This run uses the IHP SG13G2 PDK with a modified .lib file. The gates' delay, capacitance and power values were changed, so the results differ from those of the original IHP SG13G2. The other PDK files (.lef, .gds, wire RC) are unchanged.

[src/rtl/riscv_mc_if.sv]
// Control-side bundle of the multicycle RV32I core: IR fields, ALU flag and memory
// handshake inputs, plus every datapath enable/select the control FSM produces.
interface riscv_mc_if;
  logic [6:0] opcode;
  logic [2:0] funct3;
  logic       funct7b5;
  logic       zero;
  logic       mem_ready;
  logic       mem_req;
  logic       mem_we;
  logic       adr_src;
  logic       ir_write;
  logic       pc_write;
  logic       reg_write;
  logic [1:0] alu_src_a;
  logic [1:0] alu_src_b;
  logic [2:0] alu_ctrl;
  logic [1:0] result_src;
  logic [1:0] imm_src;
  logic       illegal;
  logic [3:0] state;

  // Handshake: mem_req/mem_we/adr_src are held stable from the first cycle the
  // request is raised until the rising edge on which mem_ready=1 completes it.
  modport master (
    input  opcode, funct3, funct7b5, zero, mem_ready,
    output mem_req, mem_we, adr_src, ir_write, pc_write, reg_write,
           alu_src_a, alu_src_b, alu_ctrl, result_src, imm_src, illegal, state
  );

  modport slave (
    output opcode, funct3, funct7b5, zero, mem_ready,
    input  mem_req, mem_we, adr_src, ir_write, pc_write, reg_write,
           alu_src_a, alu_src_b, alu_ctrl, result_src, imm_src, illegal, state
  );
endinterface

[src/rtl/riscv_mc_control.sv]
// Main control FSM of the multicycle RV32I core: walks fetch/decode/execute/memory/
// writeback and drives all datapath enables and selects from state and IR fields.
module riscv_mc_control (
  input  logic         clk,
  input  logic         rst_n,
  riscv_mc_if.master   bus
);

  typedef enum logic [3:0] {
    S_FETCH    = 4'd0,
    S_DECODE   = 4'd1,
    S_MEMADR   = 4'd2,
    S_MEMREAD  = 4'd3,
    S_MEMWB    = 4'd4,
    S_MEMWRITE = 4'd5,
    S_EXEC_R   = 4'd6,
    S_EXEC_I   = 4'd7,
    S_ALUWB    = 4'd8,
    S_BEQ      = 4'd9,
    S_JAL      = 4'd10,
    S_TRAP     = 4'd11
  } state_e;

  localparam logic [6:0] OP_LW  = 7'b0000011;
  localparam logic [6:0] OP_SW  = 7'b0100011;
  localparam logic [6:0] OP_R   = 7'b0110011;
  localparam logic [6:0] OP_I   = 7'b0010011;
  localparam logic [6:0] OP_BEQ = 7'b1100011;
  localparam logic [6:0] OP_JAL = 7'b1101111;

  state_e     state_q, state_d;
  logic       illegal_q, illegal_d;

  logic       mem_req_c, mem_we_c, ir_write_c, pc_write_c, reg_write_c;
  logic       adr_src_c;
  logic [1:0] src_a_c, src_b_c, result_src_c, imm_src_c;
  logic [2:0] alu_ctrl_c;

  function automatic logic alu_f3_ok(input logic [2:0] f3);
    return (f3 == 3'b000) || (f3 == 3'b010) || (f3 == 3'b110) || (f3 == 3'b111);
  endfunction

  function automatic logic [2:0] alu_dec(input logic [2:0] f3, input logic sub);
    case (f3)
      3'b000:  return sub ? 3'b001 : 3'b000;
      3'b010:  return 3'b101;
      3'b110:  return 3'b011;
      3'b111:  return 3'b010;
      default: return 3'b000;
    endcase
  endfunction

  function automatic logic [1:0] imm_of(input logic [6:0] op);
    case (op)
      OP_SW:   return 2'd1;
      OP_BEQ:  return 2'd2;
      OP_JAL:  return 2'd3;
      default: return 2'd0;
    endcase
  endfunction

  always_comb begin
    state_d      = state_q;
    illegal_d    = illegal_q;
    mem_req_c    = 1'b0;
    mem_we_c     = 1'b0;
    adr_src_c    = 1'b0;
    ir_write_c   = 1'b0;
    pc_write_c   = 1'b0;
    reg_write_c  = 1'b0;
    src_a_c      = 2'd0;
    src_b_c      = 2'd0;
    alu_ctrl_c   = 3'b000;
    result_src_c = 2'd0;
    imm_src_c    = 2'd0;

    case (state_q)
      S_FETCH: begin
        mem_req_c    = 1'b1;
        src_b_c      = 2'd2;
        result_src_c = 2'd2;
        if (bus.mem_ready) begin
          ir_write_c = 1'b1;
          pc_write_c = 1'b1;
          state_d    = S_DECODE;
        end
      end
      S_DECODE: begin
        src_a_c   = 2'd1;
        src_b_c   = 2'd1;
        imm_src_c = imm_of(bus.opcode);
        case (bus.opcode)
          OP_LW, OP_SW: state_d = (bus.funct3 == 3'b010) ? S_MEMADR : S_TRAP;
          OP_R:         state_d = alu_f3_ok(bus.funct3) ? S_EXEC_R : S_TRAP;
          OP_I:         state_d = alu_f3_ok(bus.funct3) ? S_EXEC_I : S_TRAP;
          OP_BEQ:       state_d = (bus.funct3 == 3'b000) ? S_BEQ : S_TRAP;
          OP_JAL:       state_d = S_JAL;
          default:      state_d = S_TRAP;
        endcase
      end
      S_MEMADR: begin
        src_a_c   = 2'd2;
        src_b_c   = 2'd1;
        // The immediate feeds the ALU here too, so keep the S/I format selected.
        imm_src_c = imm_of(bus.opcode);
        state_d   = (bus.opcode == OP_LW) ? S_MEMREAD : S_MEMWRITE;
      end
      S_MEMREAD: begin
        mem_req_c = 1'b1;
        adr_src_c = 1'b1;
        if (bus.mem_ready) state_d = S_MEMWB;
      end
      S_MEMWB: begin
        result_src_c = 2'd1;
        reg_write_c  = 1'b1;
        state_d      = S_FETCH;
      end
      S_MEMWRITE: begin
        mem_req_c = 1'b1;
        mem_we_c  = 1'b1;
        adr_src_c = 1'b1;
        if (bus.mem_ready) state_d = S_FETCH;
      end
      S_EXEC_R: begin
        src_a_c    = 2'd2;
        alu_ctrl_c = alu_dec(bus.funct3, bus.funct7b5);
        state_d    = S_ALUWB;
      end
      S_EXEC_I: begin
        src_a_c    = 2'd2;
        src_b_c    = 2'd1;
        imm_src_c  = imm_of(bus.opcode);
        alu_ctrl_c = alu_dec(bus.funct3, 1'b0);
        state_d    = S_ALUWB;
      end
      S_ALUWB: begin
        reg_write_c = 1'b1;
        state_d     = S_FETCH;
      end
      S_BEQ: begin
        src_a_c    = 2'd2;
        alu_ctrl_c = 3'b001;
        pc_write_c = bus.zero;
        state_d    = S_FETCH;
      end
      S_JAL: begin
        // PC <- target latched in DECODE while the ALU forms OldPC+4 for rd.
        src_a_c    = 2'd1;
        src_b_c    = 2'd2;
        pc_write_c = 1'b1;
        state_d    = S_ALUWB;
      end
      default: state_d = S_TRAP;
    endcase

    if (state_d == S_TRAP) illegal_d = 1'b1;
  end

  always_ff @(posedge clk or negedge rst_n) begin
    if (!rst_n) begin
      state_q   <= S_FETCH;
      illegal_q <= 1'b0;
    end else begin
      state_q   <= state_d;
      illegal_q <= illegal_d;
    end
  end

  // Enables are gated by rst_n so a reset mid-access withdraws them at once.
  assign bus.mem_req    = mem_req_c & rst_n;
  assign bus.mem_we     = mem_we_c & rst_n;
  assign bus.ir_write   = ir_write_c & rst_n;
  assign bus.pc_write   = pc_write_c & rst_n;
  assign bus.reg_write  = reg_write_c & rst_n;
  assign bus.adr_src    = adr_src_c;
  assign bus.alu_src_a  = src_a_c;
  assign bus.alu_src_b  = src_b_c;
  assign bus.alu_ctrl   = alu_ctrl_c;
  assign bus.result_src = result_src_c;
  assign bus.imm_src    = imm_src_c;
  assign bus.illegal    = illegal_q;
  assign bus.state      = state_q;

endmodule
[src/flat_wrapper.sv]
// flat-port wrapper written by rule: the top's interface ports become plain ports
module riscv_mc_control_flat 
  (clk, rst_n, bus_opcode, bus_funct3, bus_funct7b5, bus_zero, bus_mem_ready, bus_mem_req, bus_mem_we, bus_adr_src, bus_ir_write, bus_pc_write, bus_reg_write, bus_alu_src_a, bus_alu_src_b, bus_alu_ctrl, bus_result_src, bus_imm_src, bus_illegal, bus_state);
  riscv_mc_if bus_i ();
  input  logic clk;
  input  logic rst_n;
  input wire logic [$bits(bus_i.opcode)-1:0] bus_opcode;
  input wire logic [$bits(bus_i.funct3)-1:0] bus_funct3;
  input wire logic [$bits(bus_i.funct7b5)-1:0] bus_funct7b5;
  input wire logic [$bits(bus_i.zero)-1:0] bus_zero;
  input wire logic [$bits(bus_i.mem_ready)-1:0] bus_mem_ready;
  output wire logic [$bits(bus_i.mem_req)-1:0] bus_mem_req;
  output wire logic [$bits(bus_i.mem_we)-1:0] bus_mem_we;
  output wire logic [$bits(bus_i.adr_src)-1:0] bus_adr_src;
  output wire logic [$bits(bus_i.ir_write)-1:0] bus_ir_write;
  output wire logic [$bits(bus_i.pc_write)-1:0] bus_pc_write;
  output wire logic [$bits(bus_i.reg_write)-1:0] bus_reg_write;
  output wire logic [$bits(bus_i.alu_src_a)-1:0] bus_alu_src_a;
  output wire logic [$bits(bus_i.alu_src_b)-1:0] bus_alu_src_b;
  output wire logic [$bits(bus_i.alu_ctrl)-1:0] bus_alu_ctrl;
  output wire logic [$bits(bus_i.result_src)-1:0] bus_result_src;
  output wire logic [$bits(bus_i.imm_src)-1:0] bus_imm_src;
  output wire logic [$bits(bus_i.illegal)-1:0] bus_illegal;
  output wire logic [$bits(bus_i.state)-1:0] bus_state;
  assign bus_i.opcode = bus_opcode;
  assign bus_i.funct3 = bus_funct3;
  assign bus_i.funct7b5 = bus_funct7b5;
  assign bus_i.zero = bus_zero;
  assign bus_i.mem_ready = bus_mem_ready;
  assign bus_mem_req = bus_i.mem_req;
  assign bus_mem_we = bus_i.mem_we;
  assign bus_adr_src = bus_i.adr_src;
  assign bus_ir_write = bus_i.ir_write;
  assign bus_pc_write = bus_i.pc_write;
  assign bus_reg_write = bus_i.reg_write;
  assign bus_alu_src_a = bus_i.alu_src_a;
  assign bus_alu_src_b = bus_i.alu_src_b;
  assign bus_alu_ctrl = bus_i.alu_ctrl;
  assign bus_result_src = bus_i.result_src;
  assign bus_imm_src = bus_i.imm_src;
  assign bus_illegal = bus_i.illegal;
  assign bus_state = bus_i.state;
  riscv_mc_control u_core (.clk(clk), .rst_n(rst_n), .bus(bus_i));
endmodule
[config.mk]
export PLATFORM = ihp-sg13g2
export DESIGN_NAME = riscv_mc_control_flat
export DESIGN_NICKNAME = d
export VERILOG_FILES = /design/src/rtl/riscv_mc_if.sv /design/src/rtl/riscv_mc_control.sv /design/src/flat_wrapper.sv
export SDC_FILE = /design/constraint.sdc
export NUM_CORES = 1
export LEC_CHECK = 0
export ABC_AREA = 1
export BUFFER_PORTS_ARGS = -buffer_cell sg13g2_buf_2
export CAP_MARGIN = 20
export CORE_AREA = 30 30 93 96
export DETAILED_ROUTE_END_ITERATION = 16
export DIE_AREA = 0 0 123 126
export LIB_FILES = /design/modified/sg13g2_stdcell_typ_1p20V_25C.lib
export SLEW_MARGIN = 20
export SYNTH_ARGS = -nofsm -noshare
export SYNTH_HDL_FRONTEND = slang
export SYNTH_SLANG_ARGS = --single-unit
[constraint.sdc]
create_clock -name clk -period 0.8 [get_ports clk]
set_input_delay 0.08 -clock clk [delete_from_list [all_inputs] [get_ports clk]]
set_output_delay 0.08 -clock clk [all_outputs]
set_load 0.005 [all_outputs]
[ihp-sg13g2_excerpts/config.mk]
# Some lines of ihp-sg13g2/config.mk
# A value set with ?= is a default, which the design's own settings replace.
export DONT_USE_CELLS += \
sg13g2_lgcp_1 \
sg13g2_sighold \
sg13g2_slgcp_1 \
sg13g2_dfrbp_2
export IO_PLACER_V ?= Metal2
export IO_PLACER_H ?= Metal3
export CORE_MARGIN ?= 17.5
export PLACE_DENSITY ?= 0.65
export MIN_ROUTING_LAYER    ?= Metal2
export MAX_ROUTING_LAYER    ?= Metal5
[ihp-sg13g2_excerpts/tech.lef]
# Some lines of ihp-sg13g2/lef/sg13g2_tech.lef
LAYER Metal1
  TYPE ROUTING ;
  DIRECTION HORIZONTAL ;
  PITCH 0.42 ;
  WIDTH 0.16 ;
END Metal1
LAYER Metal2
  TYPE ROUTING ;
  DIRECTION VERTICAL ;
  PITCH 0.48 ;
  WIDTH 0.20 ;
END Metal2
LAYER Metal3
  TYPE ROUTING ;
  DIRECTION HORIZONTAL ;
  PITCH 0.42 ;
  WIDTH 0.20 ;
END Metal3
LAYER Metal4
  TYPE ROUTING ;
  DIRECTION VERTICAL ;
  PITCH 0.48 ;
  WIDTH 0.20 ;
END Metal4
LAYER Metal5
  TYPE ROUTING ;
  DIRECTION HORIZONTAL ;
  PITCH 0.42 ;
  WIDTH 0.20 ;
END Metal5
# Some lines of ihp-sg13g2/lef/sg13g2_stdcell.lef
SITE CoreSite
  CLASS CORE ;
  SIZE 0.48 BY 3.78 ;
END CoreSite
[ihp-sg13g2_excerpts/setRC.tcl]
# Some lines of ihp-sg13g2/setRC.tcl
# kohm/um and pF/um, for estimates until the routed wires are extracted.
set_layer_rc -layer Metal2 -resistance 2.53519E-03 -capacitance 1.69121E-04
set_layer_rc -layer Metal3 -resistance 1.54329E-03 -capacitance 1.82832E-04
set_layer_rc -layer Metal4 -resistance 6.31424E-04 -capacitance 1.66454E-04
set_layer_rc -layer Metal5 -resistance 6.84051E-04 -capacitance 8.57431E-05
set_wire_rc -signal -resistance 2.07259E-03 -capacitance 1.73072E-04
set_wire_rc -clock -resistance 2.48603E-03 -capacitance 1.44812E-04
[ihp-sg13g2_excerpts/modified/cells.lib]
/* Modified .lib (not the original IHP SG13G2 values) */
/* Excerpt of the modified library that the flow read. It holds, for a selection of cell families,
   the type with the most total area after synthesis (run 1). It also covers part of the worst setup
   path after synthesis (run 1). Some of that path's arcs have their delay table, with only the
   index points near the path's slews and loads. The other tables are samples, cut to their first
   index points. Everything else is left out. */
/* /design/modified/sg13g2_stdcell_typ_1p20V_25C.lib (modified) */
library (sg13g2_stdcell_typ_1p20V_25C) {
  delay_model : table_lookup;
  capacitive_load_unit (1,pf);
  leakage_power_unit : "1pW";
  time_unit : "1ns";
  voltage_unit : "1V";
  nom_voltage : 1.2;
  power_lut_template (POWER_7x7ds1) {
    variable_1 : input_transition_time;
    variable_2 : total_output_net_capacitance;
  }
  lu_table_template (TIMING_DELAY_7x7ds1) {
    variable_1 : input_net_transition;
    variable_2 : total_output_net_capacitance;
  }
  power_lut_template (passive_POWER_7x1ds1) {
    variable_1 : input_transition_time;
  }
  cell (sg13g2_a21oi_1) {
    area : 9.072;
    cell_leakage_power : 137.372;
    pin (Y) {
      direction : "output";
      function : "!((A1*A2)+B1)";
      timing () {
        related_pin : "A1";
        timing_sense : negative_unate;
        timing_type : combinational;
        cell_rise (TIMING_DELAY_7x7ds1) {
          index_1 ("0.0186, 0.0966, 0.174");
          index_2 ("0.001, 0.0234");
          values ( \
            "0.03659, 0.139388", \
            "0.0566653, 0.164706", \
            "0.0676545, 0.185993" \
          );
        }
      }
    }
    pin (A1) {
      direction : "input";
      capacitance : 0.00313448;
    }
    pin (A2) {
      direction : "input";
      capacitance : 0.00317147;
    }
    pin (B1) {
      direction : "input";
      capacitance : 0.00299342;
    }
  }
  cell (sg13g2_dfrbpq_1) {
    area : 48.9888;
    cell_leakage_power : 663.671;
    pin (Q) {
      direction : "output";
      function : "IQ";
      timing () {
        related_pin : "CLK";
        timing_sense : non_unate;
        timing_type : rising_edge;
        cell_fall (TIMING_DELAY_7x7ds1) {
          index_1 ("0.0186, 0.0966");
          index_2 ("0.001, 0.0234, 0.039");
          values ( \
            "0.171256, 0.232121, 0.270541", \
            "0.213002, 0.274007, 0.312579" \
          );
        }
      }
    }
    pin (CLK) {
      direction : "input";
      capacitance : 0.00232653;
      internal_power () {
        rise_power (passive_POWER_7x1ds1) {
          index_1 ("0.0186, 0.0966");
          values ( \
            "0.0153551, 0.0148181" \
          );
        }
      }
    }
    pin (D) {
      direction : "input";
      capacitance : 0.00119248;
    }
    pin (RESET_B) {
      direction : "input";
      capacitance : 0.00427279;
    }
    ff (IQ,IQN) {
      clear : "RESET_B'";
      clocked_on : "CLK";
      next_state : "D";
    }
  }
  cell (sg13g2_inv_1) {
    area : 5.4432;
    cell_leakage_power : 65.5233;
    pin (Y) {
      direction : "output";
      function : "!(A)";
      timing () {
        related_pin : "A";
        timing_sense : negative_unate;
        timing_type : combinational;
        cell_fall (TIMING_DELAY_7x7ds1) {
          index_1 ("0.0186, 0.0966, 0.174");
          index_2 ("0.001, 0.0234");
          values ( \
            "0.0139187, 0.0505037", \
            "0.0277789, 0.082495", \
            "0.0352848, 0.106326" \
          );
        }
      }
    }
    pin (A) {
      direction : "input";
      capacitance : 0.00235131;
    }
  }
  cell (sg13g2_inv_2) {
    area : 7.2576;
    pin (Y) {
      direction : "output";
      function : "!(A)";
      timing () {
        related_pin : "A";
        timing_sense : negative_unate;
        timing_type : combinational;
        cell_fall (TIMING_DELAY_7x7ds1) {
          index_1 ("0.0186, 0.0966, 0.174");
          index_2 ("0.001, 0.0468, 0.078");
          values ( \
            "0.012112, 0.0501668, 0.0743092", \
            "0.0239527, 0.0820743, 0.108528", \
            "0.0300735, 0.105833, 0.136928" \
          );
        }
      }
    }
    pin (A) {
      direction : "input";
      capacitance : 0.0046534;
    }
  }
  cell (sg13g2_nand2_1) {
    area : 7.2576;
    cell_leakage_power : 76.3709;
    pin (Y) {
      direction : "output";
      function : "!(A*B)";
      timing () {
        related_pin : "A";
        timing_sense : negative_unate;
        timing_type : combinational;
        cell_rise (TIMING_DELAY_7x7ds1) {
          index_1 ("0.0186, 0.0966, 0.174");
          index_2 ("0.001, 0.0234");
          values ( \
            "0.0136308, 0.0521162", \
            "0.0262234, 0.0777078", \
            "0.0325076, 0.0979848" \
          );
        }
      }
      internal_power () {
        related_pin : "B";
        rise_power (POWER_7x7ds1) {
          index_1 ("0.0186, 0.0966");
          index_2 ("0.001, 0.0234, 0.039");
          values ( \
            "0.00249359, 0.0026822, 0.00265065", \
            "0.00229858, 0.00250818, 0.00251482" \
          );
        }
      }
    }
    pin (A) {
      direction : "input";
      capacitance : 0.00334768;
    }
    pin (B) {
      direction : "input";
      capacitance : 0.00345462;
    }
  }
  cell (sg13g2_nor2_1) {
    area : 7.2576;
    cell_leakage_power : 123.556;
    pin (Y) {
      direction : "output";
      function : "!(A+B)";
      timing () {
        related_pin : "A";
        timing_sense : negative_unate;
        timing_type : combinational;
        cell_fall (TIMING_DELAY_7x7ds1) {
          index_1 ("0.0186, 0.0966, 0.174");
          index_2 ("0.001, 0.0234");
          values ( \
            "0.0158426, 0.0482955", \
            "0.0324051, 0.0776456", \
            "0.0419031, 0.0999464" \
          );
        }
      }
      internal_power () {
        related_pin : "B";
        rise_power (POWER_7x7ds1) {
          index_1 ("0.0186, 0.0966, 0.174");
          index_2 ("0.001, 0.0234");
          values ( \
            "0.00255497, 0.00303285", \
            "0.00245955, 0.00274313", \
            "0.0026358, 0.00271783" \
          );
        }
      }
    }
    pin (A) {
      direction : "input";
      capacitance : 0.00258458;
    }
    pin (B) {
      direction : "input";
      capacitance : 0.0024812;
    }
  }
  cell (sg13g2_nor3_2) {
    area : 16.3296;
    pin (Y) {
      direction : "output";
      function : "!(A+B+C)";
      timing () {
        related_pin : "C";
        timing_sense : negative_unate;
        timing_type : combinational;
        cell_rise (TIMING_DELAY_7x7ds1) {
          index_1 ("0.0186, 0.0966, 0.174");
          index_2 ("0.001, 0.0468");
          values ( \
            "0.0291677, 0.159721", \
            "0.0438023, 0.178189", \
            "0.0527884, 0.197472" \
          );
        }
      }
    }
    pin (A) {
      direction : "input";
      capacitance : 0.00489574;
    }
    pin (B) {
      direction : "input";
      capacitance : 0.00488903;
    }
    pin (C) {
      direction : "input";
      capacitance : 0.00473607;
    }
  }
  cell (sg13g2_o21ai_1) {
    area : 9.072;
    cell_leakage_power : 116.509;
    pin (Y) {
      direction : "output";
      function : "!((A1+A2)*B1)";
      timing () {
        related_pin : "A1";
        timing_sense : negative_unate;
        timing_type : combinational;
        cell_rise (TIMING_DELAY_7x7ds1) {
          index_1 ("0.0186, 0.0966");
          index_2 ("0.001, 0.0234");
          values ( \
            "0.0594889, 0.199028", \
            "0.08486, 0.227868" \
          );
        }
      }
    }
    pin (A1) {
      direction : "input";
      capacitance : 0.00279839;
    }
    pin (A2) {
      direction : "input";
      capacitance : 0.0027727;
    }
    pin (B1) {
      direction : "input";
      capacitance : 0.00266399;
    }
  }
  cell (sg13g2_or2_1) {
    area : 9.072;
    cell_leakage_power : 191.875;
    pin (X) {
      direction : "output";
      function : "(A+B)";
      timing () {
        related_pin : "A";
        timing_sense : positive_unate;
        timing_type : combinational;
        cell_rise (TIMING_DELAY_7x7ds1) {
          index_1 ("0.0186, 0.0966");
          index_2 ("0.001, 0.0234, 0.039");
          values ( \
            "0.03382, 0.0734046, 0.0994644", \
            "0.0561182, 0.0960168, 0.122108" \
          );
        }
      }
    }
    pin (A) {
      direction : "input";
      capacitance : 0.00214781;
    }
    pin (B) {
      direction : "input";
      capacitance : 0.00199849;
    }
  }
}
# results with the modified .lib
# Use of the excerpt's cells after synthesis (run 1)
# lib_cell count total_area_um2
set synth_cells_by_type {}
lappend synth_cells_by_type {dfrbpq_1 5 244.9}
lappend synth_cells_by_type {nand2_1 21 152.4}
lappend synth_cells_by_type {nor2_1 19 137.9}
lappend synth_cells_by_type {inv_1 22 119.8}
lappend synth_cells_by_type {nor3_2 3 49.0}
lappend synth_cells_by_type {inv_2 4 29.0}
lappend synth_cells_by_type {a21oi_1 3 27.2}
lappend synth_cells_by_type {o21ai_1 2 18.1}
lappend synth_cells_by_type {or2_1 1 9.1}
lappend synth_cells_by_type {{other types (9)} 36 353.8}
lappend synth_cells_by_type {total 116 1141.3}

# Slew, load and delay along the worst setup path after synthesis (run 1)
# No wires, ideal clock.
dict set report synth_launch {
  path_type {flip-flop to flip-flop}
  launch_clock_arrival_ns 0.0000
}
# lib_cell arc edge_in_out in_slew_ns fanout output_load_pF cell_delay_ns
set synth_arcs {}
lappend synth_arcs {dfrbpq_1 {CLK -> Q} {rise -> fall} 0.0000 5 0.0186 0.2092}
lappend synth_arcs {nor2_2 {A -> Y} {fall -> rise} 0.0722 3 0.0119 0.0570}
lappend synth_arcs {inv_2 {A -> Y} {rise -> fall} 0.0458 3 0.0116 0.0267}
lappend synth_arcs {nor3_2 {C -> Y} {fall -> rise} 0.0198 5 0.0157 0.0714}
lappend synth_arcs {inv_1 {A -> Y} {rise -> fall} 0.0852 2 0.0059 0.0372}
lappend synth_arcs {nor2_1 {A -> Y} {fall -> rise} 0.0259 1 0.0026 0.0336}
lappend synth_arcs {nor2_1 {A -> Y} {rise -> fall} 0.0255 1 0.0064 0.0254}
lappend synth_arcs {nand2_2 {A -> Y} {fall -> rise} 0.0241 2 0.0048 0.0164}
lappend synth_arcs {nand3_1 {C -> Y} {rise -> fall} 0.0156 1 0.0033 0.0420}
lappend synth_arcs {nand2_1 {A -> Y} {fall -> rise} 0.0310 1 0.0012 0.0160}
dict set report synth_capture {
  arrival_ns 0.5348
  required_time_ns 0.6750
  path_slack_ns 0.1402
}

# results with the modified .lib
==> summary.md, run 1 <==
| Metric | Value |
|---|---|
| FF-to-FF End | `u_core.bus.illegal$_DFFE_PN0P_` |
| GRT overflow | `0` |
| Initial antenna violation count | `0` |
| Library cells used by synthesis | `18` |
| Slew at the pin closest to its max-slew limit | `0.0956 ns` |
| Antenna cell count | `0` |
| Core ar. | `0.00401 mm^2` |
| Max cap viols | `0` |
| P_leak | `between 0.2 and 0.25 uW` |
| Hold path endpoint | `u_core.bus.state[2]$_DFF_PN0_` |
| Final worst-path cycle share | `96.2%` |
| Syn_area_per_cell | `9.84 um^2` |
| CP Data Arrival Time | `0.69 ns` |
| Fill cells | `295` |
| Fin crit period | `0.770 ns` |
| Total CTS buffers | `3` |
| TritonCTS clock tree | `built` |
| Initial drt markers | `24` |
| Routed Antenna Nets | `0` |
| Syn_nets | `131` |
| Vias in the first global route | `between 800 and 900` |
| Reg2reg path depth | `10` |
| Die H | `126 um` |
| CP required | `around 0.72 ns` |
| Routed vias | `814` |
| Setup_tns | `0 ns` |
| Hold path startpoint | `bus_mem_ready` |
| Worst-Skew Late Latency | `0.10 ns` |
| First-pass GRT wire length | `5270 um` |
| Vias/cell | `about 5.1` |
| CP startpoint | `u_core.bus.state[0]$_DFF_PN0_` |
| Drt pass-1 iters | `4` |
| Top post-synthesis cells by area | `dfrbpq_1 (21%), nand2_1 (13%), nor2_1 (12%)` |
| Die area | `0.0155 mm^2` |
| Post-DP HPWL | `3150 um` |
| Pre-CTS WS | `0.0582 ns` |
| Max FO, Critical Path | `4` |
| Maximum clock rate | `~1300 MHz` |
| Root buffer cell | `buf_2` |
| Slew Limit Headroom | `96.2%` |
| PortBufs | `36` |
| Synth top cells by count | `inv_1 (22), nand2_1 (21), nor2_1 (19)` |
| Most frequent cell after synthesis | `inv_1` |
| Worst Setup Path Type | `reg -> out` |
| Area grow syn2layout | `36.2%` |
| Cells after synthesis | `about 120` |
| Clock skew | `roughly 0.0022 ns` |
| Hold Path Cell Cnt | `3` |
| Gr busiest metal | `Metal2` |
| Crit end category | `output pin` |
| Overall Global Routing Usage | `roughly 3%` |
| GRT Metal4 Usage | `0%` |
| Synth top area share | `21.5%` |
| Tapcell Cnt | `0` |
| Post-Syn Area | `~0.0011 mm^2` |
| Boundary pin count | `37` |
| Slowest stage delay, CP | `0.22 ns` |
| Status | `finished clean` |
| Post-synthesis sequential element count | `5` |
| Initial Utilization | `28.5%` |
| Maximum VDD drop | `~4.5 mV` |
| Largest net degree at the start of global routing | `7` |
| Grt Metal3 use | `4.64%` |
| PwrDens | `399 mW/mm^2` |
| Final setup viols | `0` |
| Sequential area share after synthesis | `21.5%` |
| CTS sink count | `5` |
| CP cell instances | `inv_2 > nand2_1 > inv_1 > nand2_2 > inv_1 > a21oi_1 > a21oi_1 > buf_2` |
| Nets | `176` |
| Die width | `123 um` |
| FF-to-FF Start | `u_core.bus.state[2]$_DFF_PN0_` |
| Largest area contributor in the netlist | `dfrbpq_1` |
| Unrepaired setup endpoints after global routing | `yes` |
| Max-fanout violation count | `0` |
| Synth Warn # | `1` |
| Metal2 Usage GRT | `8.07%` |
| Routed wire length | `3510 um` |
| Gpl congestion | `0.541` |
| Pins Over Slew Limit | `0` |
| Slowest CP cell | `dfrbpq_2` |
| Ys flop type | `dfrbpq_1` |
| H-Tree Depth | `1` |
| HP Class | `in -> reg` |
| Avg WL per Cell | `21.9 um` |
| Final setup margin | `0.0303 ns` |
| Crit start category | `flip-flop` |
| Clock transition at path regs | `0.03 ns` |
| Clk buf depth | `2` |
| DRC viols | `0` |
| Hold slack | `0.157 ns` |
| Flop2flop setup slack | `0.05 ns` |
| Hold Fails Final Rpt | `0` |
| Layout cell share with drive strength beyond 1 | `39.4%` |
| Site Rows | `17` |
==> layout by cell type, fill, tap and decap left out, drive strengths merged <==
master   n
o21ai    2
a21oi    3
inv     28
nand3b   1
dfrbpq   5
nor3    10
buf     43
or2      1
nor4     2
nand4    2
nand2b   3
nor2    23
nand2   25
nand3   12
==> where the power goes <==
part | switching (uW) | internal (uW)
clock network | 58.7 | 66.7
logic | 35.3 | 27.3
registers | 0 | 432
==> state kept, by name, indices dropped and copies added, names as in the netlist <==
name / cells
u_core.bus.illegal: 1
u_core.bus.state: 4
==> worst max-delay path, delay by kind of cell (launching register included) <==
family                 cells  cell delay (ns)
flip-flops                 1             0.22
buffers and inverters      4             0.19
AND/OR/NAND/NOR            2             0.09
AO/OA/AOI/OAI              2             0.08
==> layer usage <==
layer	vias to the layer above	wire (um)
Metal4	0	31
Metal3	9	1530
Metal1	449	-
Metal2	356	1950
Metal5	-	0
==> worst max-delay path by stage <==
| stage | end | slack, ns |
|---|---|---|
| final | bus_pc_write | 0.03 |
| after global routing | bus_pc_write | -0.03 |
| after CTS | bus_imm_src[0] | -0.004 |
| after detailed placement | u_core.bus.illegal$_DFFE_PN0P_ | 0.06 |
| after global placement | u_core.bus.illegal$_DFFE_PN0P_ | 0.05 |
| after floorplan | u_core.bus.illegal$_DFFE_PN0P_ | 0.14 |
==> layout make-up <==
type / count / area (um^2) / area share [%]
multi-input combinational: 84 / 755 / 48.5
clock buffer: 3 / 27.2 / 1.75
sequential: 5 / 252 / 16.2
timing repair buffer: 40 / 356 / 22.9
inverter: 27 / 160 / 10.3
clock inverter: 1 / 5.44 / 0.350
==> repair_timing <==
action | 4_1_cts | 5_1_grt
hold buffers | 0 | 0
setup buffers | 0 | 4
pin swaps | 0 | 2
gates resized for setup | 2 | 6
endpoints found under the setup margin | 2 | 8
==> logic make-up after synthesis <==
kind of cell,share of synthesized area [%]
flip-flops,21.5
AO/OA/AOI/OAI,3.97
AND/OR/NAND/NOR,60.6
buffers and inverters,14.0
==> stage by stage <==
stage               util, %  cells  power (uW)  area (um^2)
floorplan                 -    116         461         1140
global placement       36.6    152         495         1470
detailed placement     36.6    152         496         1470
CTS                    37.5    156         619         1500
global route           38.8    160         650         1550
finish                 38.8    160         620         1550
Power figures use the tool's default switching activity.
==> inputs of run 2 (changes only) <==
Settings changed: CTS_BUF_LIST set to sg13g2_buf_8 sg13g2_buf_16.
# results with the modified .lib
==> run 2 against run 1 <==
Net effect: sequential share of layout area down 0.22 points; cell area up 1.4%; combinational power about the same; setup slack better by 0.013 ns; maximum frequency up 1.8%; via count unchanged; first-iteration DRC count up 54%; routed wire length up 0.40%; power up 32%; final cell count down 1.3%; highest routed layer unchanged; global-route usage about the same; hold slack better by 0.017 ns.
==> summary.md, run 2 (synthesis gave the netlist of run 1 again) <==
| Metric | Value |
|---|---|
| Status | `finished clean` |
| Leading cell type in the layout, fill and taps excluded | `buf_2` |
| Switching Fraction | `14.8% (-0.39 points)` |
| Fin crit period | `0.756 ns (-0.0134 ns)` |
| Fill cells | `296 (+0.34%)` |
| Hold path startpoint | `bus_mem_ready` |
| Hold Fails Final Rpt | `0 (unchanged)` |
| Boundary pin count | `37 (unchanged)` |
| Routed vias | `814 (unchanged)` |
| P_int | `696 uW (+32%)` |
| Final worst-path cycle share | `94.5% (-1.7 points)` |
| Vias in the first global route | `812 (-0.25%)` |
| PortBufs | `36 (unchanged)` |
| Initial Utilization | `28.5% (unchanged)` |
| Pins Over Slew Limit | `0 (unchanged)` |
| DRC viols | `0 (unchanged)` |
| Vias/cell | `5.15 (+1.3%)` |
| PwrDens | `518 mW/mm^2 (+30%)` |
| Die width | `123 um (unchanged)` |
| Unrepaired setup endpoints after global routing | `yes` |
| Overall Global Routing Usage | `3.10% (+0.032 points)` |
| Routed Antenna Nets | `0 (unchanged)` |
| Total CTS buffers | `3 (unchanged)` |
| Maximum VDD drop | `3.05 mV (-33%)` |
| Clk buf depth | `2 (unchanged)` |
| Die H | `126 um (unchanged)` |
| Clock skew | `0.00264 ns (+0.000458 ns)` |
| Slew at the pin closest to its max-slew limit | `0.118 ns (+0.0227 ns)` |
| Final setup margin | `0.0437 ns (+0.0134 ns)` |
| Max FO, Critical Path | `5 (+1)` |
| CP startpoint | `u_core.bus.state[2]$_DFF_PN0_` |
| CP Data Arrival Time | `0.68 ns (about the same)` |
| Metal2 Wirelength | `1930 um (-1.2%)` |
| Sequential power share | `53.0% (-17 points)` |
| Crit end category | `output pin` |
| Avg WL per Cell | `22.3 um (+1.7%)` |
| GRT overflow | `0 (unchanged)` |
| Hold_buf cts | `0 (unchanged)` |
| Gate power share | `7.7% (-2.4 points)` |
| Crit start category | `flip-flop` |
| Maximum clock rate | `1320 MHz (+1.8%)` |
| Clock transition at path regs | `0.02 ns (about the same)` |
| Largest net degree at the start of global routing | `7 (unchanged)` |
| Worst-Skew Late Latency | `0.09 ns (about the same)` |
| Nets | `174 (-1.1%)` |
| Max-fanout violation count | `0 (unchanged)` |
| Pre-CTS WS | `0.0582 ns (unchanged)` |
| TritonCTS clock tree | `built` |
| Metal4 routed WL | `35 um (+13%)` |
| HP Class | `in -> reg` |
| Final setup viols | `0 (unchanged)` |
| Commonest cells after routing, fill and taps aside | `buf_2 (36), inv_1 (23), nand2_1 (20)` |
| Drt pass-1 iters | `4 (unchanged)` |
| Initial antenna violation count | `0 (unchanged)` |
| First-pass GRT wire length | `5320 um (+0.95%)` |
| Area grow syn2layout | `38.2%` |
| Core ar. | `0.00401 mm^2 (unchanged)` |
| FF-to-FF Start | `u_core.bus.state[2]$_DFF_PN0_` |
| Root buffer cell | `buf_8` |
| CP required | `0.72 ns (about the same)` |
| Initial drt markers | `37 (+54%)` |
| Setup_tns | `0 ns (unchanged)` |
| Site Rows | `17 (unchanged)` |
| Layout cell share with drive strength beyond 1 | `39.2% (-0.13 points)` |
| P_leak | `0.245 uW (-0.64%)` |
| Worst Setup Path Type | `reg -> out` |
| Metal3 Routed Length | `1560 um (+2.2%)` |
| Post-DP HPWL | `3150 um (unchanged)` |
| Antenna cell count | `0 (unchanged)` |
| CTS sink count | `5 (unchanged)` |
| Die area | `0.0155 mm^2 (unchanged)` |
| H-Tree Depth | `1 (unchanged)` |
| Clock share of power | `39.3% (+19 points)` |
| Max reg flops | `4 (unchanged)` |
| Routed wire length | `3520 um (+0.40%)` |
| Gpl congestion | `0.541 (unchanged)` |
| Highest metal used | `Metal4` |
| Tapcell Cnt | `0 (unchanged)` |
| Max cap viols | `0 (unchanged)` |
| Slew Limit Headroom | `95.3% (-0.91 points)` |
| NetSw | `121 uW (+28%)` |
[run 2: cell type report]
type	instances	area, um^2	area share (%)
inverters	27	160	10.1
clock inverters	1	5.44	0.345
repair buffers	38	341	21.6
flip-flops and latches	5	252	16.0
multi-input cells	84	748	47.4
clock buffers	3	70.8	4.49
[run 2: stage by stage]
stage	hold WS, ns	utilization (%)	cell area [um^2]	instances	power, uW
final	0.175	39.3	1580	158	817
after global routing	0.181	39.3	1580	158	848
after CTS	0.185	38.6	1550	156	822
after detailed placement	0.267	36.6	1470	152	496
after global placement	0.267	36.6	1470	152	495
after floorplan	0.180	-	1140	116	461
[run 2: worst paths after layout]
path,endpoint,slack [ns],cells past startpoint
worst max register to register,u_core.bus.illegal$_DFFE_PN0P_,0.08,8
worst min register to register,u_core.bus.illegal$_DFFE_PN0P_,0.27,2
worst max-delay path,bus_imm_src[0],0.04,6
worst min-delay path,u_core.bus.state[2]$_DFF_PN0_,0.17,3
min in group asynchronous,u_core.bus.state[3]$_DFF_PN0_,0.19,1
max in group asynchronous,u_core.bus.illegal$_DFFE_PN0P_,0.59,1
[run 2: power groups by stage]
stage | Clock [uW] | Combinational (uW) | Sequential (uW)
after global routing | 345 | 70.4 | 433
after global placement | 0 | 61.5 | 433
after CTS | 326 | 63.3 | 432
after floorplan | 0 | 27.9 | 433
after detailed placement | 0 | 62.9 | 433
final | 321 | 62.9 | 433
[run 2: critical path: stages, from the launching register on]
cell and delay [ns]:
dfrbpq_2 0.22, nor2_2 0.06, inv_2 0.03, nor3_2 0.07
nor3_1 0.04, nor4_1 0.07, buf_2 0.08
[run 2: metal layers]
metal / GRT usage [%] / vias up
Metal1: - / 446
Metal2: 8.10 / 364
Metal3: 4.73 / 4
Metal4: 0 / 0
Metal5: 0 / -
[run 2: repair_timing]
| item | CTS | global route |
|---|---|---|
| gates resized for setup | 2 | 5 |
| setup endpoints to repair | 2 | 4 |
| pin swaps | 0 | 2 |
| gates cloned | 0 | 0 |
| setup buffers | 0 | 2 |
==> inputs of run 3 (changes only) <==
Clock period 0.8 ns to 0.9 ns, I/O delays scaled along.
# results with the modified .lib
==> run 3 against run 2 <==
Net effect: power decreased by 11%; largest cell class unchanged; largest power group unchanged; via count decreased by 1.1%; combinational power decreased by 11%; global-route usage about the same; critical path type unchanged.
==> summary.md, run 3 (synthesis gave the netlist of run 1 again) <==
| Metric | Value |
|---|---|
| Status | `finished clean` |
| Setup Fix Bufs, Post-CTS | `0 (unchanged)` |
| Multi-input gate area | `737 um^2 (-1.5%)` |
| Worst Setup Path Type | `reg -> out` |
| Post-CTS resize count | `0 (-2)` |
| DRC viols | `0 (unchanged)` |
| Max cap viols | `0 (unchanged)` |
| Slew at the pin closest to its max-slew limit | `0.122 ns (+0.00368 ns)` |
| H-Tree Depth | `1 (unchanged)` |
| Unrepaired setup endpoints after global routing | `no` |
| Root buffer cell | `buf_8` |
| Final worst-path cycle share | `between 80% and 90%` |
| Crit end category | `output pin` |
| CTS sink count | `5 (unchanged)` |
| Slew Limit Headroom | `95.1% (-0.15 points)` |
| Area grow syn2layout | `35.3%` |
| Fin util | `38.5% (-0.81 points)` |
| Boundary pin count | `37 (unchanged)` |
| TritonCTS clock tree | `built` |
| Maximum clock rate | `1240 MHz` |
| Hold_buf cts | `0 (unchanged)` |
| Layout cell share with drive strength beyond 1 | `35.3% (-4.0 points)` |
| PortBufs | `36 (unchanged)` |
| Seq. cell area | `245 um^2 (-2.9%)` |
| Vias in the first global route | `810 (-0.25%)` |
| Flop2flop setup slack | `0.15 ns (+0.07 ns)` |
| Site Rows | `17 (unchanged)` |
| Routed wire length | `3500 um (-0.68%)` |
| Vias/cell | `5.16 (+0.16%)` |
| Overall Global Routing Usage | `3.08% (-0.019 points)` |
| Routed Antenna Nets | `0 (unchanged)` |
| Maximum VDD drop | `6.36 mV (+110%)` |
| Die area | `0.0155 mm^2 (unchanged)` |
| Pins Over Slew Limit | `0 (unchanged)` |
| Die width | `123 um (unchanged)` |
| Max reg flops | `4 (unchanged)` |
| Clock transition at path regs | `0.02 ns (about the same)` |
| Die H | `126 um (unchanged)` |
| Drt pass-1 iters | `4 (unchanged)` |
| Commonest cells after routing, fill and taps aside | `buf_2 (36), inv_1 (23), nand2_1 (21)` |
| Fin crit period | `0.804 ns` |
| Clock skew | `0.00268 ns (+0.0000371 ns)` |
| Tapcell Cnt | `0 (unchanged)` |
| Final setup viols | `0 (unchanged)` |
| CP required | `0.81 ns (+0.09 ns)` |
| CP Data Arrival Time | `0.71 ns (+0.03 ns)` |
| GRT overflow | `0 (unchanged)` |
| HP Class | `in -> reg` |
| Gpl congestion | `0.541 (about the same)` |
| Setup_tns | `0 ns (unchanged)` |
| Max FO, Critical Path | `5 (unchanged)` |
| Hold Fails Final Rpt | `0 (unchanged)` |
| Initial antenna violation count | `0 (unchanged)` |
| Routed vias | `805 (-1.1%)` |
| First-pass GRT wire length | `5310 um (-0.26%)` |
| Antenna cell count | `0 (unchanged)` |
| Clk buf depth | `2 (unchanged)` |
| Post-DP HPWL | `3150 um (about the same)` |
| Largest net degree at the start of global routing | `7 (unchanged)` |
| Crit start category | `flip-flop` |
| Worst-Skew Late Latency | `0.09 ns (about the same)` |
| Leading cell type in the layout, fill and taps excluded | `buf_2` |
| Core ar. | `0.00401 mm^2 (unchanged)` |
| Avg WL per Cell | `22.4 um (+0.59%)` |
| Initial drt markers | `47 (+27%)` |
| Initial Utilization | `28.5% (unchanged)` |
| Max-fanout violation count | `0 (unchanged)` |
| PwrDens | `471 mW/mm^2 (-9.1%)` |
| Fill cells | `301 (+1.7%)` |
| Total CTS buffers | `3 (unchanged)` |
| P_leak | `0.246 uW (+0.69%)` |
| Nets | `172 (-1.1%)` |
## run 3: cell types whose count changed in the layout (fill, tap and decap cells not counted)
cell      change
nor2_2        -2
nand2_1       +1
buf_1         -2
nor2_1        +2
dfrbpq_2      -4
dfrbpq_1      +4
nand2_2       -1
## run 3: final timing paths
kind                                                startpoint                        endpoint  cells after the start
max in group asynchronous                                rst_n  u_core.bus.illegal$_DFFE_PN0P_                      1
worst max register to register   u_core.bus.state[2]$_DFF_PN0_  u_core.bus.illegal$_DFFE_PN0P_                      9
worst min-delay path                             bus_mem_ready   u_core.bus.state[2]$_DFF_PN0_                      3
worst max-delay path             u_core.bus.state[2]$_DFF_PN0_                  bus_imm_src[0]                      6
worst min register to register  u_core.bus.illegal$_DFFE_PN0P_  u_core.bus.illegal$_DFFE_PN0P_                      2
min in group asynchronous                                rst_n   u_core.bus.state[3]$_DFF_PN0_                      1
## run 3: area by class of cell
class	count	share of cell area, %
Multi-Input combinational cell	84	47.7
Timing Repair Buffer	36	21.2
Sequential cell	5	15.9
Inverter	27	10.3
Clock buffer	3	4.58
Clock inverter	1	0.353
## run 3: where the power goes
part	switching, uW	internal, uW
Clock	78.5	210
Combinational	31.8	24.3
Sequential	0	383
Total	110	617
## run 3: worst max-delay path, cell delays in order, from the launching register on
cell,delay (ns)
dfrbpq_1,0.23
nor2_2,0.06
inv_2,0.03
nor3_2,0.09
nor3_1,0.06
nor4_1,0.07
buf_2,0.08
## run 3: per-layer routing
layer / wire (um) / GRT usage [%]
Metal2: 1940 / 8.16
Metal3: 1540 / 4.62
Metal4: 21 / 0
Metal5: 0 / 0
## run 3: through the flow
| stage | instance area, um^2 | power [uW] | cells | hold WS, ns | setup WS (ns) |
|---|---|---|---|---|---|
| after detailed placement | 1470 | 441 | 152 | 0.267 | 0.154 |
| after global routing | 1540 | 752 | 156 | 0.204 | 0.0176 |
| after CTS | 1540 | 730 | 156 | 0.195 | 0.0859 |
| after floorplan | 1140 | 410 | 116 | 0.198 | 0.240 |
| after global placement | 1470 | 440 | 152 | 0.267 | 0.149 |
| final | 1540 | 728 | 156 | 0.193 | 0.0959 |
